$ cat src/rtl/uart_mon_pkg.sv
// uart_mon_pkg: shared types and constants for the UART line monitor.
// Holds the receiver FSM state enum, the 16x oversample constants and the
// baud counter width used by uart_line_monitor and uart_mon_baud_gen.
package uart_mon_pkg;
    typedef enum logic [2:0] {IDLE, START, DATA, PARITY, STOP} state_e;
    localparam int OVERSAMPLE = 16;
    localparam int OS_W = $clog2(OVERSAMPLE);
    localparam logic [OS_W-1:0] MID_SAMPLE = OS_W'(7);
    localparam int BAUD_W = 13;
endpackage

$ cat src/rtl/uart_mon_baud_gen.sv
// uart_mon_baud_gen: 16x oversample tick generator.
// Ports: PCLK (clock), PRESET (async active-high reset),
//        tick (one-PCLK pulse every BAUD_VALUE+1 cycles).
module uart_mon_baud_gen
    import uart_mon_pkg::*;
#(
    parameter int BAUD_VALUE = 1
) (
    input  logic PCLK,
    input  logic PRESET,
    output logic tick
);
    logic [BAUD_W-1:0] cnt_q, cnt_d;
    assign tick  = cnt_q == BAUD_W'(BAUD_VALUE);
    assign cnt_d = tick ? '0 : cnt_q + 1'b1;
    always_ff @(posedge PCLK or posedge PRESET) begin
        if (PRESET) cnt_q <= '0;
        else        cnt_q <= cnt_d;
    end
endmodule

$ cat src/rtl/uart_line_monitor.sv
// uart_line_monitor: 16x oversampling UART receiver with error flags.
// Ports: PCLK, PRESET (async active-high), RX (serial line, idle high),
//        DATA_ACK (consumer took the byte), DATA_OUT[7:0], DATA_VALID,
//        PARITY_ERR, FRAMING_ERR, OVERFLOW (sticky until DATA_ACK).
// Build option: define UART_MON_MAJORITY_EN to decide each bit by majority
// of the samples at oversample counts 6/7/8 instead of one sample at 7.
module uart_line_monitor
    import uart_mon_pkg::*;
#(
    parameter int BAUD_VALUE = 1,
    parameter int BIT8       = 1,
    parameter int PARITY_EN  = 0,
    parameter int ODD_N_EVEN = 0
) (
    input  logic       PCLK,
    input  logic       PRESET,
    input  logic       RX,
    input  logic       DATA_ACK,
    output logic [7:0] DATA_OUT,
    output logic       DATA_VALID,
    output logic       PARITY_ERR,
    output logic       FRAMING_ERR,
    output logic       OVERFLOW
);
    state_e state_q, state_d;
    logic rx_s1_q, rx_s2_q, rx_prev_q;
    logic [OS_W-1:0] os_q, os_d;
    logic [2:0] bit_q, bit_d;
    logic [7:0] sh_q, sh_d, byte_w, dout_q, dout_d;
    logic par_q, par_d, valid_q, valid_d, perr_q, perr_d, ferr_q, ferr_d, ovf_q, ovf_d;
    logic tick, fall, dec, bit_val, last_bit, shift_en, par_en, load, ack_eff;

    uart_mon_baud_gen #(.BAUD_VALUE(BAUD_VALUE)) u_baud (
        .PCLK  (PCLK),
        .PRESET(PRESET),
        .tick  (tick)
    );

`ifdef UART_MON_MAJORITY_EN
    logic [1:0] maj_q, maj_d;
    assign maj_d = (tick && os_q == MID_SAMPLE - 1'b1) ? {maj_q[1], rx_s2_q} :
                   (tick && os_q == MID_SAMPLE)        ? {rx_s2_q, maj_q[0]} : maj_q;
    assign dec     = tick && os_q == MID_SAMPLE + 1'b1;
    assign bit_val = (maj_q[0] & maj_q[1]) | (maj_q[0] & rx_s2_q) | (maj_q[1] & rx_s2_q);
    always_ff @(posedge PCLK or posedge PRESET) begin
        if (PRESET) maj_q <= '1;
        else        maj_q <= maj_d;
    end
`else
    assign dec     = tick && os_q == MID_SAMPLE;
    assign bit_val = rx_s2_q;
`endif

    // Edge-triggered start: a line held low after a break never restarts a frame.
    assign fall     = rx_prev_q & ~rx_s2_q;
    assign last_bit = bit_q == ((BIT8 != 0) ? 3'd7 : 3'd6);

    always_ff @(posedge PCLK or posedge PRESET) begin
        if (PRESET) state_q <= IDLE;
        else        state_q <= state_d;
    end

    always_comb begin
        state_d = state_q;
        case (state_q)
            IDLE:    if (fall) state_d = START;
            START:   if (dec) state_d = bit_val ? IDLE : DATA;
            DATA:    if (dec && last_bit) state_d = (PARITY_EN != 0) ? PARITY : STOP;
            PARITY:  if (dec) state_d = STOP;
            STOP:    if (dec) state_d = IDLE;
            default: state_d = IDLE;
        endcase
    end

    always_comb begin
        shift_en = dec && state_q == DATA;
        par_en   = dec && state_q == PARITY;
        load     = dec && state_q == STOP;
    end

    // Oversample counter wraps at 16, which is the bit boundary.
    assign os_d    = (state_q == IDLE) ? '0 : os_q + OS_W'(tick);
    assign bit_d   = (state_q != DATA) ? '0 : bit_q + 3'(shift_en);
    assign sh_d    = shift_en ? {bit_val, sh_q[7:1]} : sh_q;
    assign byte_w  = (BIT8 != 0) ? sh_q : {1'b0, sh_q[7:1]};
    assign par_d   = (state_q == IDLE) ? 1'b0 :
                     par_en ? (^byte_w ^ bit_val ^ (ODD_N_EVEN != 0)) : par_q;
    assign ack_eff = DATA_ACK & valid_q;
    assign valid_d = load | (valid_q & ~ack_eff);
    assign dout_d  = load ? byte_w : dout_q;
    assign perr_d  = load ? par_q : perr_q & ~ack_eff;
    assign ferr_d  = load ? ~bit_val : ferr_q & ~ack_eff;
    assign ovf_d   = ~ack_eff & (ovf_q | (load & valid_q));

    always_ff @(posedge PCLK or posedge PRESET) begin
        if (PRESET) begin
            rx_s1_q   <= 1'b1;
            rx_s2_q   <= 1'b1;
            rx_prev_q <= 1'b1;
            os_q      <= '0;
            bit_q     <= '0;
            sh_q      <= '0;
            par_q     <= 1'b0;
            dout_q    <= '0;
            valid_q   <= 1'b0;
            perr_q    <= 1'b0;
            ferr_q    <= 1'b0;
            ovf_q     <= 1'b0;
        end else begin
            rx_s1_q   <= RX;
            rx_s2_q   <= rx_s1_q;
            rx_prev_q <= rx_s2_q;
            os_q      <= os_d;
            bit_q     <= bit_d;
            sh_q      <= sh_d;
            par_q     <= par_d;
            dout_q    <= dout_d;
            valid_q   <= valid_d;
            perr_q    <= perr_d;
            ferr_q    <= ferr_d;
            ovf_q     <= ovf_d;
        end
    end

    assign DATA_OUT    = dout_q;
    assign DATA_VALID  = valid_q;
    assign PARITY_ERR  = perr_q;
    assign FRAMING_ERR = ferr_q;
    assign OVERFLOW    = ovf_q;
endmodule

$ cat config.mk
export PLATFORM = asap7
export DESIGN_NAME = uart_line_monitor
export DESIGN_NICKNAME = d
export VERILOG_FILES = /design/src/rtl/uart_mon_pkg.sv /design/src/rtl/uart_mon_baud_gen.sv /design/src/rtl/uart_line_monitor.sv
export SDC_FILE = /design/constraint.sdc
export NUM_CORES = 1
export LEC_CHECK = 0
export ABC_AREA = 1
export ABC_CLOCK_PERIOD_IN_PS = 285
export BUFFER_PORTS_ARGS = -buffer_cell BUFx2_ASAP7_75t_R
export CAP_MARGIN = 5
export CORE_AREA = 1.2 1.2 11.2 11.4
export CORNER = BC
export CTS_CLUSTER_DIAMETER = 5
export DETAILED_ROUTE_END_ITERATION = 7
export DIE_AREA = 0 0 12.4 12.6
export PLACE_DENSITY_LB_ADDON = 0.05
export SKIP_CTS_REPAIR_TIMING = 1
export SYNTH_ARGS = -nofsm -noshare
export SYNTH_HDL_FRONTEND = slang
export SYNTH_SLANG_ARGS = --single-unit
$ cat constraint.sdc
# times in ps, capacitances in fF
create_clock -name PCLK -period 285 [get_ports PCLK]
set_clock_uncertainty 5 [all_clocks]
set_input_delay 28.5 -clock PCLK [delete_from_list [all_inputs] [get_ports PCLK]]
set_output_delay 28.5 -clock PCLK [all_outputs]
set_load 5 [all_outputs]
---- Word-level counts from Yosys, hierarchy flattened ----
Cells that the tools add are included.
operators by class
  add/subtract/negate cells ............... 3
  multipliers ............................. 0
  div/mod/pow operators ................... 0
  magnitude comparators ................... 0
  equality and inequality tests ........... 13
  shift-type cells ........................ 0
  multiplexer cells ....................... 14
  bitwise logic cells ..................... 12
  reduce and logical (&&, ||, !) cells .... 9
operators with widths
  cell                                                               count
  3-bit 2-to-1 mux                                                   6
  3-bit case mux with 5 select lines                                 1
  13-bit by 1-bit adder with 13-bit output (second input constant)   1
  13-bit by 1-bit == test with 1-bit output (second input constant)  1
  13-bit 2-to-1 mux                                                  1
  2-bit != test (second input constant)                              5
  8-bit parity                                                       1
  1-bit AND                                                          7
  3-bit by 2-bit == test with 1-bit output (second input constant)   2
  3-bit == test (second input constant)                              2
  1-bit logical AND                                                  5
  5-bit AND reduction                                                1
  4-bit by 1-bit adder with 4-bit output                             1
  4-bit by 3-bit == test with 1-bit output (second input constant)   1
  1-bit 2-to-1 mux                                                   4
  4-bit 2-to-1 mux                                                   1
  3-bit by 1-bit adder with 3-bit output                             1
  3-bit by 1-bit == test with 1-bit output (second input constant)   1
  3-bit zero test                                                    1
  3-bit by 2-bit != test with 1-bit output (second input constant)   1
  2-bit 2-to-1 mux                                                   1
  1-bit inverter                                                     2
  1-bit bitwise OR                                                   2
  2-bit nonzero test                                                 1
  1-bit XOR                                                          1
storage, ports and cells
  register bits ........................... 47
  latch bits .............................. 0
  RAM bits ................................ 0
  memory bits (read-only) ................. 0
  input port bits ......................... 4
  output and inout port bits .............. 12
  word-level logic and storage cells ...... 65
  memories ................................ 0

---- Logic depth before layout (Yosys ltp) ----
Gate-level depths: netlist of run 1.
  depth in word-level cells ............... 6
  gate-level depth with buffers ........... 10
  mapped depth without buffers ............ 8

---- Hierarchy ----
Synthesis of run 1 repeated with hierarchy kept, for this count alone.
unflattened totals
  cells, all modules ...................... 252
  area total of the unflattened synthesis .. 37.223 um^2
modules (own cells, without submodules)
  module             times used  cells an instance  area each (um^2)  seq. area each (um^2)
  uart_line_monitor  1           175                25.748            12.889
  uart_mon_baud_gen  1           77                 11.474            4.928

---- Least setup slack after synthesis of run 1 ----
Ideal clock, no wire load.
  kind .................................... register to register
  start point ............................. register u_baud.cnt_q[9]
  end point ............................... register sh_q[7] (netlist: byte_w[7])
  library setup time ...................... 14.6 ps
  arrival time ............................ 180.8 ps
  data required time ...................... 265.4 ps
  setup slack ............................. 84.5 ps
  cell stages (with the launch flop) ...... 10
  buffers on the path ..................... 1
  period minus slack after synthesis ...... 200.5 ps
  cells stage by stage .................... DFFASRHQNx1 NAND2x1 NOR2x1 NAND2x2 NOR2x2 NAND2x2 NOR2x2 BUFx6f NOR2x1 AO21x2
on the way
  word-level cells in the longest chain between the ends .. 3
ends and longest elaborated chain
  element                                    line                      text
  from (decl)                                uart_mon_baud_gen.sv:13   logic [BAUD_W-1:0] cnt_q, cnt_d;
  from (signal assigned)                     uart_mon_baud_gen.sv:18   else cnt_q <= cnt_d;
  13-bit by 1-bit == test with 1-bit output  uart_mon_baud_gen.sv:14   assign tick = cnt_q == BAUD_W'(BAUD_VALUE);
  1-bit logical AND                          uart_line_monitor.sv:50   assign dec = tick && os_q == MID_SAMPLE;
  1-bit logical AND                          uart_line_monitor.sv:76   shift_en = dec && state_q == DATA;
  to (signal assigned)                       uart_line_monitor.sv:102  sh_q <= '0;
  to (signal assigned)                       uart_line_monitor.sv:115  sh_q <= sh_d;
  to (decl)                                  uart_line_monitor.sv:29   logic [7:0] sh_q, sh_d, byte_w, dout_q, dout_d;
No other way between the ends.
A chain may end at the register's enable or synchronous reset.

---- Final worst setup path of run 1 ----
  start point ............................. register os_q[1]
  end point ............................... register dout_q[1] (netlist: DATA_OUT[1])
on the way
  word-level cells in the longest chain between the ends .. 3
ends and longest elaborated chain
  element                                   line                      text
  from (decl)                               uart_line_monitor.sv:27   logic [OS_W-1:0] os_q, os_d;
  from (signal assigned)                    uart_line_monitor.sv:113  os_q <= os_d;
  4-bit by 3-bit == test with 1-bit output  uart_line_monitor.sv:50
  1-bit logical AND                         uart_line_monitor.sv:50
  1-bit logical AND                         uart_line_monitor.sv:78   load = dec && state_q == STOP;
  to (signal assigned)                      uart_line_monitor.sv:117  dout_q <= dout_d;
  to (decl)                                 uart_line_monitor.sv:29
No other way between the ends.

==> flow_metrics.tcl, run 1 <==
set metrics [dict create \
    power_leakage_nw 19.9 \
    cts_buffer_depth 2 \
    path_class "register to register" \
    internal_power_mw 0.252 \
    cts_made_buffers 5 \
    insertion_delay_ps 44 \
    place.gp.congestion 0.508 \
    synth_top_area_cell "DFFASRHQNx1" \
    place_area_um2 41.9 \
    drv_slew 0 \
    finalHoldViolCount 1 \
    required_ps 310 \
    synthArstFlopShare_pct 100 \
    p_comb_share_pct 31.2 \
    dp_hpwl_um 425 \
    ys_top_cells_by_area "DFFASRHQNx1 (48%), XOR2x2 (7.0%), NOR2x1 (6.9%)" \
    synth.ff_latch_count 47 \
    slew_headroom_pct 56.8 \
    ir_drop_v 0.00447 \
    vias 2138 \
    clock.fmax_mhz 4210 \
    dieArea_um2 156 \
    vias_per_cell 5.36 \
    ant_nets 0 \
    p_seq_share_pct 42.6 \
    max-cap-violations 0 \
    avgSynthCellArea_um2 0.146 \
    dp_slack_ps 53.4 \
    grt_pass1_vias 1929 \
    synth_area_um2 36.8 \
    gr-total-overflow 0 \
    crit_fanout 20 \
    fp-row-count 37 \
    cts_tree "built" \
    hp-class "input pin to asynchronous set/reset pin" \
    crit_arrival_ps 262 \
    top_layer_used "M5" \
    tightest_slew_ps 138 \
    firstDrtPassIters 2 \
    fp.dieW_um 12.4 \
    drt_iter0_drc 61 \
    ys_warn_count 1 \
    antennaDiodeCount 0 \
    io_pins 16 \
    clock-sinks 47 \
    wl_per_cell_um 1.41 \
    pwr-share-clk_pct 26.2 \
    period_share_pct 83.4 \
    yosysMostFrequentCell "DFFASRHQNx1" \
    drive_gt1_share_pct 25.8 \
    hold_slack_ps -0.143 \
    total_power_mw 0.441 \
    powerDensity_mw_per_mm2 10300 \
    instances_no_fill 399 \
    setup_viol 0 \
    core-area_um2 99.3 \
    netlist_instances 253 \
    drc 0 \
    final_net_count 328 \
    port_buffers 15 \
    crit_path_top_delay_cell "NAND2x1" \
    ys_seq_area_share_pct 48.4 \
    die_y_um 12.6 \
    wl_um 561 \
    worstSetupStartpointType "register" \
    cts.htree.levels 2 \
    drt-m2-wl_um 251 \
    switching_share_pct 42.8 \
    grt_pass1_wl_um 926 \
    area_delta_synth_final_pct 16.1 \
    start_util_pct 37.1 \
    synth_cell_types 26 \
    dp.cells 387 \
    m4_length_um 33 \
    switchingPower_mw 0.189 \
    period_minus_slack_ps 238 \
    wl_m3_um 263 \
    crit_chain "NOR2x1 > NAND3x1 > INVx3 > AND2x2 > NAND2x1 > OA21x2" \
    fin_setup_tns_ps 0 \
    fin_ws_ps 47.3 \
    outcome "finished with violations" \
    grt.total_usage_pct 4.64 \
    violations "negative hold slack" \
    synth_top_area_share_pct 48.4 \
    rsz0062_at_grt "no" \
    synth_commonest_cells "DFFASRHQNx1 (47), INVx1 (45), NOR2x1 (29)" \
    grt_max_degree 21 \
    max_stage_delay_ps 60 \
    clk_pin_slew_ps 31 \
    clk_root_buffer_cell "BUFx2" \
    fin_area_um2 42.8 \
    worst_setup_path_end_kind "register" \
    synth_ff_type "DFFASRHQNx1" \
]
[path summary, 6_finish.rpt]
kind | from | to | slack, ps | cells after the start
setup / recovery | os_q[1] | DATA_OUT[1] | 47 | 6
setup reg to reg | os_q[1] | DATA_OUT[1] | 47 | 6
hold / removal | PRESET | u_baud.cnt_q[8] | -0.1 | 2
max in group asynchronous | PRESET | bit_q[2] | 214 | 3
hold reg to reg | rx_s1_q | bit_val | 27 | 1
min in group PCLK | DATA_ACK | DATA_VALID | 7 | 4
[metal layers]
metal / vias up / track usage, %
M5: 0 / 1.54
M2: 1211 / 11.4
M6: 0 / 0
M4: 8 / 1.75
M3: 46 / 8.31
M7: - / 0
M1: 873 / -
[worst max-delay path: cells and delay by family (launching register included)]
family | cells | cell delay [ps]
simple gates | 4 | 119
compound gates | 1 | 31
buf+inv | 1 | 10
flops | 1 | 53
[metrics by stage]
| step | hold WS [ps] | utilization, % |
|---|---|---|
| 5_1_grt | 0.639 | 43.1 |
| 2_1_floorplan | 13.5 | - |
| 3_5_place_dp | 24.8 | 42.2 |
| 3_3_place_gp | 24.7 | 42.2 |
| 6_report | -0.143 | 43.1 |
| 4_1_cts | -24.4 | 42.8 |
[final cells by class]
class | count | area (um^2)
clock inverter | 2 | 0.146
inverter | 49 | 2.22
multi-input combinational | 152 | 16.3
timing repair buffer | 22 | 1.65
clock buffer | 6 | 0.437
tap | 74 | 2.16
fill | 517 | 56.5
tie | 47 | 2.06
sequential | 47 | 17.8
[kinds of logic after synthesis]
kind of cell              share of synthesized area, %
xor gates and xnor gates                          6.96
other                                            0.119
buffers and inverters                             7.24
AOI/OAI and AO/OA                                 12.1
DFF                                               48.4
and+or+nand+nor                                   25.2
[registers in the layout (all words and copies together) (netlist names)]
signal        flops
rx_s1_q           1
PARITY_ERR        1
FRAMING_ERR       1
OVERFLOW          1
bit_val           1
rx_prev_q         1
byte_w            8
bit_q             3
os_q              4
state_q           3
par_q             1
u_baud.cnt_q     13
DATA_VALID        1
DATA_OUT          8
[power by group through the flow]
stage / clock network, mW / registers (mW) / logic, mW
floorplan: 0 / 0.191 / 0.122
global placement: 0 / 0.193 / 0.138
detailed placement: 0 / 0.193 / 0.138
CTS: 0.119 / 0.188 / 0.138
global route: 0.127 / 0.189 / 0.146
finish: 0.115 / 0.188 / 0.138
[cells in the final DEF, fill, tap and decap left out, types with 7 or more instances in the layout]
cell type	Yosys	final
OA21x2	9	9
TIEHIx1	1	47
DFFASRHQNx1	47	47
AO21x2	8	8
AOI21x1	12	12
NOR2x1	29	29
AND2x2	7	7
AND3x1	9	9
XOR2x2	16	16
BUFx2	1	25
NAND2x1	25	25
INVx1	45	45
OAI21x1	7	7
(Power assumes the default switching activity.)
==> run 2: changes to the inputs <==
--- a/config.mk
+++ b/config.mk
@@ -6,7 +6,7 @@
 export NUM_CORES = 1
 export LEC_CHECK = 0
 export ABC_AREA = 1
-export ABC_CLOCK_PERIOD_IN_PS = 285
+export ABC_CLOCK_PERIOD_IN_PS = 230
 export BUFFER_PORTS_ARGS = -buffer_cell BUFx2_ASAP7_75t_R
 export CAP_MARGIN = 5
 export CORE_AREA = 1.2 1.2 11.2 11.4
==> constraint.sdc (replaced) <==
# times in ps, capacitances in fF
create_clock -name PCLK -period 230 [get_ports PCLK]
set_clock_uncertainty 5 [all_clocks]
set_input_delay 23 -clock PCLK [delete_from_list [all_inputs] [get_ports PCLK]]
set_output_delay 23 -clock PCLK [all_outputs]
set_load 5 [all_outputs]
==> run 2 against run 1 <==
Effect of this change:
- the run now ends clean
- final area grew 2.1%
- first-iteration DRC count shrank 38%
- hold slack gained 2.7 ps
- combinational power grew 25%
- via count grew 2.2%
- global-route usage grew 0.28 points
- sequential share of layout area shrank 0.86 points
- total power grew 32%
- flip-flop and latch count is the same
- non-clock buffer count grew 7
- fmax grew 12%
- critical path depth grew 3
- critical endpoint is now byte_w[3]
- largest power group unchanged
==> flow_metrics.tcl, run 2 (synthesized netlist as in run 1, its figures left out) <==
set metrics [dict create \
    internal_power_mw 0.351 \
    cts_tree "built" \
    clk_root_buffer_cell "BUFx2" \
    firstDrtPassIters 3 \
    top_register "u_baud.cnt_q" \
    vias 2186 \
    drv_slew 0 \
    final_cell_mix "DFFASRHQNx1 (47), TIEHIx1 (47), INVx1 (45)" \
    crit_arrival_ps 237 \
    dieArea_um2 156 \
    wl_um 580 \
    start_util_pct 37.1 \
    drc 0 \
    p_comb_share_pct 29.8 \
    path_class "register to register" \
    fin_ws_ps 17.5 \
    drive_gt1_share_pct 27.2 \
    m4_length_um 33 \
    fp.dieW_um 12.4 \
    cts_buffer_depth 2 \
    slew_headroom_pct 68.3 \
    ff2ff_setup_slack_ps 18 \
    area_delta_synth_final_pct 18.6 \
    power_leakage_nw 21.4 \
    grt_max_degree 21 \
    io_pins 16 \
    hp-class "input pin to register" \
    ff2ff_path_depth 9 \
    r2r-start "u_baud.cnt_q[6]" \
    gr-total-overflow 0 \
    clk_pin_slew_ps 31 \
    clock-sinks 47 \
    fill_cells 532 \
    tightest_slew_ps 101 \
    crit_fanout 10 \
    wl_m3_um 288 \
    required_ps 254 \
    drt-m2-wl_um 248 \
    grt_pass1_wl_um 989 \
    vias_per_cell 5.40 \
    core-area_um2 99.3 \
    hold_end "DATA_VALID" \
    antennaDiodeCount 0 \
    period_share_pct 92.4 \
    insertion_delay_ps 42 \
    die_y_um 12.6 \
    finalHoldViolCount 0 \
    powerDensity_mw_per_mm2 13300 \
    ir_drop_v 0.00592 \
    dp_hpwl_um 457 \
    grt.total_usage_pct 4.92 \
    whs_path_depth 4 \
    cts_made_buffers 5 \
    rsz0062_at_grt "no" \
    clock.fmax_mhz 4710 \
    outcome "finished clean" \
    switching_share_pct 39.6 \
    hp-start "DATA_ACK" \
    drt_iter0_drc 38 \
    switchingPower_mw 0.230 \
    fp-row-count 37 \
    place.gp.congestion 0.513 \
    ant_nets 0 \
    worstSetupStartpointType "register" \
    p_seq_share_pct 40.0 \
    instances_no_fill 405 \
    pwr-share-clk_pct 30.2 \
    period_minus_slack_ps 212 \
    hold_slack_ps 2.59 \
    dp_slack_ps 20.2 \
    setup_viol 0 \
    dp.cells 393 \
    total_power_mw 0.582 \
    cts.htree.levels 2 \
    final_net_count 335 \
    wl_per_cell_um 1.43 \
    worst_setup_path_end_kind "register" \
    grt_pass1_vias 2007 \
    largest_reg_flops 13 \
    port_buffers 15 \
    r2r_end "byte_w[3]" \
    fin_setup_tns_ps 0 \
    max-cap-violations 0 \
]
[run 2: changes by cell type in the layout (fill, tap and decap cells not counted), sizes merged]
cell	before	now
BUF	28	36
INV	51	49
[run 2: power by group through the flow]
stage,logic (mW),clock network [mW],registers (mW)
finish,0.173,0.176,0.233
global route,0.184,0.188,0.234
CTS,0.173,0.180,0.233
detailed placement,0.172,0,0.239
global placement,0.173,0,0.239
floorplan,0.152,0,0.237
[run 2: cell type report]
cell class | instances | area (um^2) | area share, %
multi-input cells | 152 | 16.3 | 37.3
well taps | 74 | 2.16 | 4.94
flip-flops and latches | 47 | 17.8 | 40.8
clock buffers | 7 | 0.773 | 1.77
inverters | 49 | 2.22 | 5.07
repair buffers | 29 | 2.36 | 5.41
tie cells | 47 | 2.06 | 4.70
[run 2: worst max path at each step]
| stage | from | slack, ps | endpoint |
|---|---|---|---|
| after global placement | u_baud.cnt_q[1] | 21 | u_baud.cnt_q[10] |
| after global routing | u_baud.cnt_q[6] | 9 | byte_w[6] |
| after CTS | u_baud.cnt_q[1] | 18 | u_baud.cnt_q[10] |
| after floorplan | u_baud.cnt_q[9] | 30 | byte_w[7] |
| after detailed placement | u_baud.cnt_q[1] | 20 | u_baud.cnt_q[10] |
| final | u_baud.cnt_q[6] | 18 | byte_w[3] |
[run 2: metal layers]
layer	GRT usage, %	up-vias	part of all wire (%)
M7	0	-	0
M2	11.5	1231	43
M6	0	0	0
M1	-	886	-
M3	9.61	59	50
M5	1.36	0	1.7
M4	1.63	10	5.7
[run 2: per-stage QoR]
step | utilization, % | instance area (um^2)
4_1_cts | 43.7 | 43.3
3_5_place_dp | 42.9 | 42.6
2_1_floorplan | - | 38.9
5_1_grt | 44.0 | 43.7
3_3_place_gp | 42.9 | 42.6
6_report | 44.0 | 43.7
[run 2: worst max-delay path: stages, from the launching register on]
cell and delay [ps]:
DFFASRHQNx1 56, NAND2x1 19, NOR2x1 15, NAND2x2 14, NOR2x2 12, NAND2x2 14
NOR2x2 19, BUFx6f 22, NOR2x1 8, AO21x2 13
==> run 3: changes to the inputs <==
--- a/config.mk
+++ b/config.mk
@@ -9,6 +9,8 @@
 export ABC_CLOCK_PERIOD_IN_PS = 230
 export BUFFER_PORTS_ARGS = -buffer_cell BUFx2_ASAP7_75t_R
 export CAP_MARGIN = 5
+export CELL_PAD_IN_SITES_DETAIL_PLACEMENT = 1
+export CELL_PAD_IN_SITES_GLOBAL_PLACEMENT = 2
 export CORE_AREA = 1.2 1.2 11.2 11.4
 export CORNER = BC
 export CTS_CLUSTER_DIAMETER = 5
==> run 3 against run 2 <==
Effect of this change:
- core utilization grew 0.22 points
- fmax up 0.27%
- via count grew 0.41%
- largest cell class unchanged
- largest power group unchanged
==> flow_metrics.tcl, run 3 (synthesized netlist as in run 1, its figures left out) <==
set metrics [dict create \
    outcome "finished clean" \
    firstDrtPassIters 3 \
    tightest_slew_ps 103 \
    top_layer_used "M5" \
    grt_max_degree 21 \
    hold_slack_ps 5.89 \
    antennaDiodeCount 0 \
    grt.total_usage_pct 5.08 \
    die_y_um 12.6 \
    max-cap-violations 0 \
    clk_pin_slew_ps 34 \
    wl_m3_um 305 \
    fp-row-count 37 \
    cts_buffer_depth 2 \
    final_net_count 337 \
    crit_fanout 4 \
    fin_ws_ps 18.1 \
    vias_per_cell 5.38 \
    largest_reg_flops 13 \
    cts_made_buffers 5 \
    clock-sinks 47 \
    drc 0 \
    ir_drop_v 0.00366 \
    gr-total-overflow 0 \
    area_delta_synth_final_pct 19.2 \
    insertion_delay_ps 44 \
    drive_gt1_share_pct 27.8 \
    ant_nets 0 \
    worstSetupStartpointType "register" \
    rsz0062_at_grt "no" \
    crit_arrival_ps 238 \
    drt_iter0_drc 36 \
    clk_root_buffer_cell "BUFx2" \
    drv_slew 0 \
    path_class "register to register" \
    dp.cells 393 \
    m4_length_um 20 \
    wl_per_cell_um 1.48 \
    instances_no_fill 408 \
    core-area_um2 99.3 \
    hp-class "input pin to register" \
    dp_hpwl_um 470 \
    period_share_pct 92.1 \
    powerDensity_mw_per_mm2 12700 \
    io_pins 16 \
    slew_headroom_pct 67.7 \
    cts.htree.levels 2 \
    power_leakage_nw 21.3 \
    final_cell_mix "DFFASRHQNx1 (47), TIEHIx1 (47), INVx1 (45)" \
    vias 2195 \
    fin_setup_tns_ps 0 \
    grt_pass1_wl_um 1040 \
    total_power_mw 0.559 \
    wl_um 603 \
    dieArea_um2 156 \
    drt-m2-wl_um 265 \
    required_ps 256 \
    place.gp.congestion 0.507 \
    clock.fmax_mhz 4720 \
    period_minus_slack_ps 212 \
    cts_tree "built" \
    start_util_pct 37.1 \
    fp.dieW_um 12.4 \
    setup_viol 0 \
    top_register "u_baud.cnt_q" \
    worst_setup_path_end_kind "register" \
    port_buffers 15 \
    grt_pass1_vias 2229 \
    finalHoldViolCount 0 \
    dp_slack_ps 20.9 \
]
==> run 3: stage by stage <==
| stage | cell area (um^2) | util [%] |
|---|---|---|
| floorplan | 38.9 | - |
| global placement | 42.6 | 42.9 |
| detailed placement | 42.6 | 42.9 |
| CTS | 43.4 | 43.7 |
| global route | 43.9 | 44.2 |
| finish | 43.9 | 44.2 |
==> run 3: worst paths after layout <==
check	start	slack (ps)	end	cells past startpoint
worst max-delay path	u_baud.cnt_q[2]	18	u_baud.cnt_q[10]	6
worst min register to register	rx_s1_q	27	bit_val	1
max in group asynchronous	PRESET	142	DATA_OUT[4]	5
worst min-delay path	RX	6	rx_s1_q	4
min in group asynchronous	PRESET	14	byte_w[4]	4
worst max register to register	u_baud.cnt_q[2]	18	u_baud.cnt_q[10]	6
==> run 3: report_power, final <==
group          leakage (nW)  internal, mW  switching, mW
clock network         0.426        0.0404          0.112
registers              4.84         0.213         0.0202
logic                  16.0        0.0604          0.113
==> run 3: critical path, stage by stage (launching register included) <==
cell	delay [ps]
DFFASRHQNx1	59
INVx1	21
AND3x1	28
NAND2x1	15
NOR2x1	18
AND3x1	26
XOR2x2	26
==> run 3: area by class of cell <==
cell class,count,area (um^2)
tie,47,2.06
fill,658,55.3
tap,74,2.16
inverter,49,2.22
clock inverter,3,0.481
multi-input combinational,152,16.3
clock buffer,5,0.365
sequential,47,17.8
timing repair buffer,31,2.51
==> run 3: per-layer routing <==
layer  vias up  global-route usage (%)
M5           0                    1.26
M6           0                       0
M1         891                       -
M4          15                    1.50
M2        1246                    11.8
M3          43                    10.3
M7           -                       0
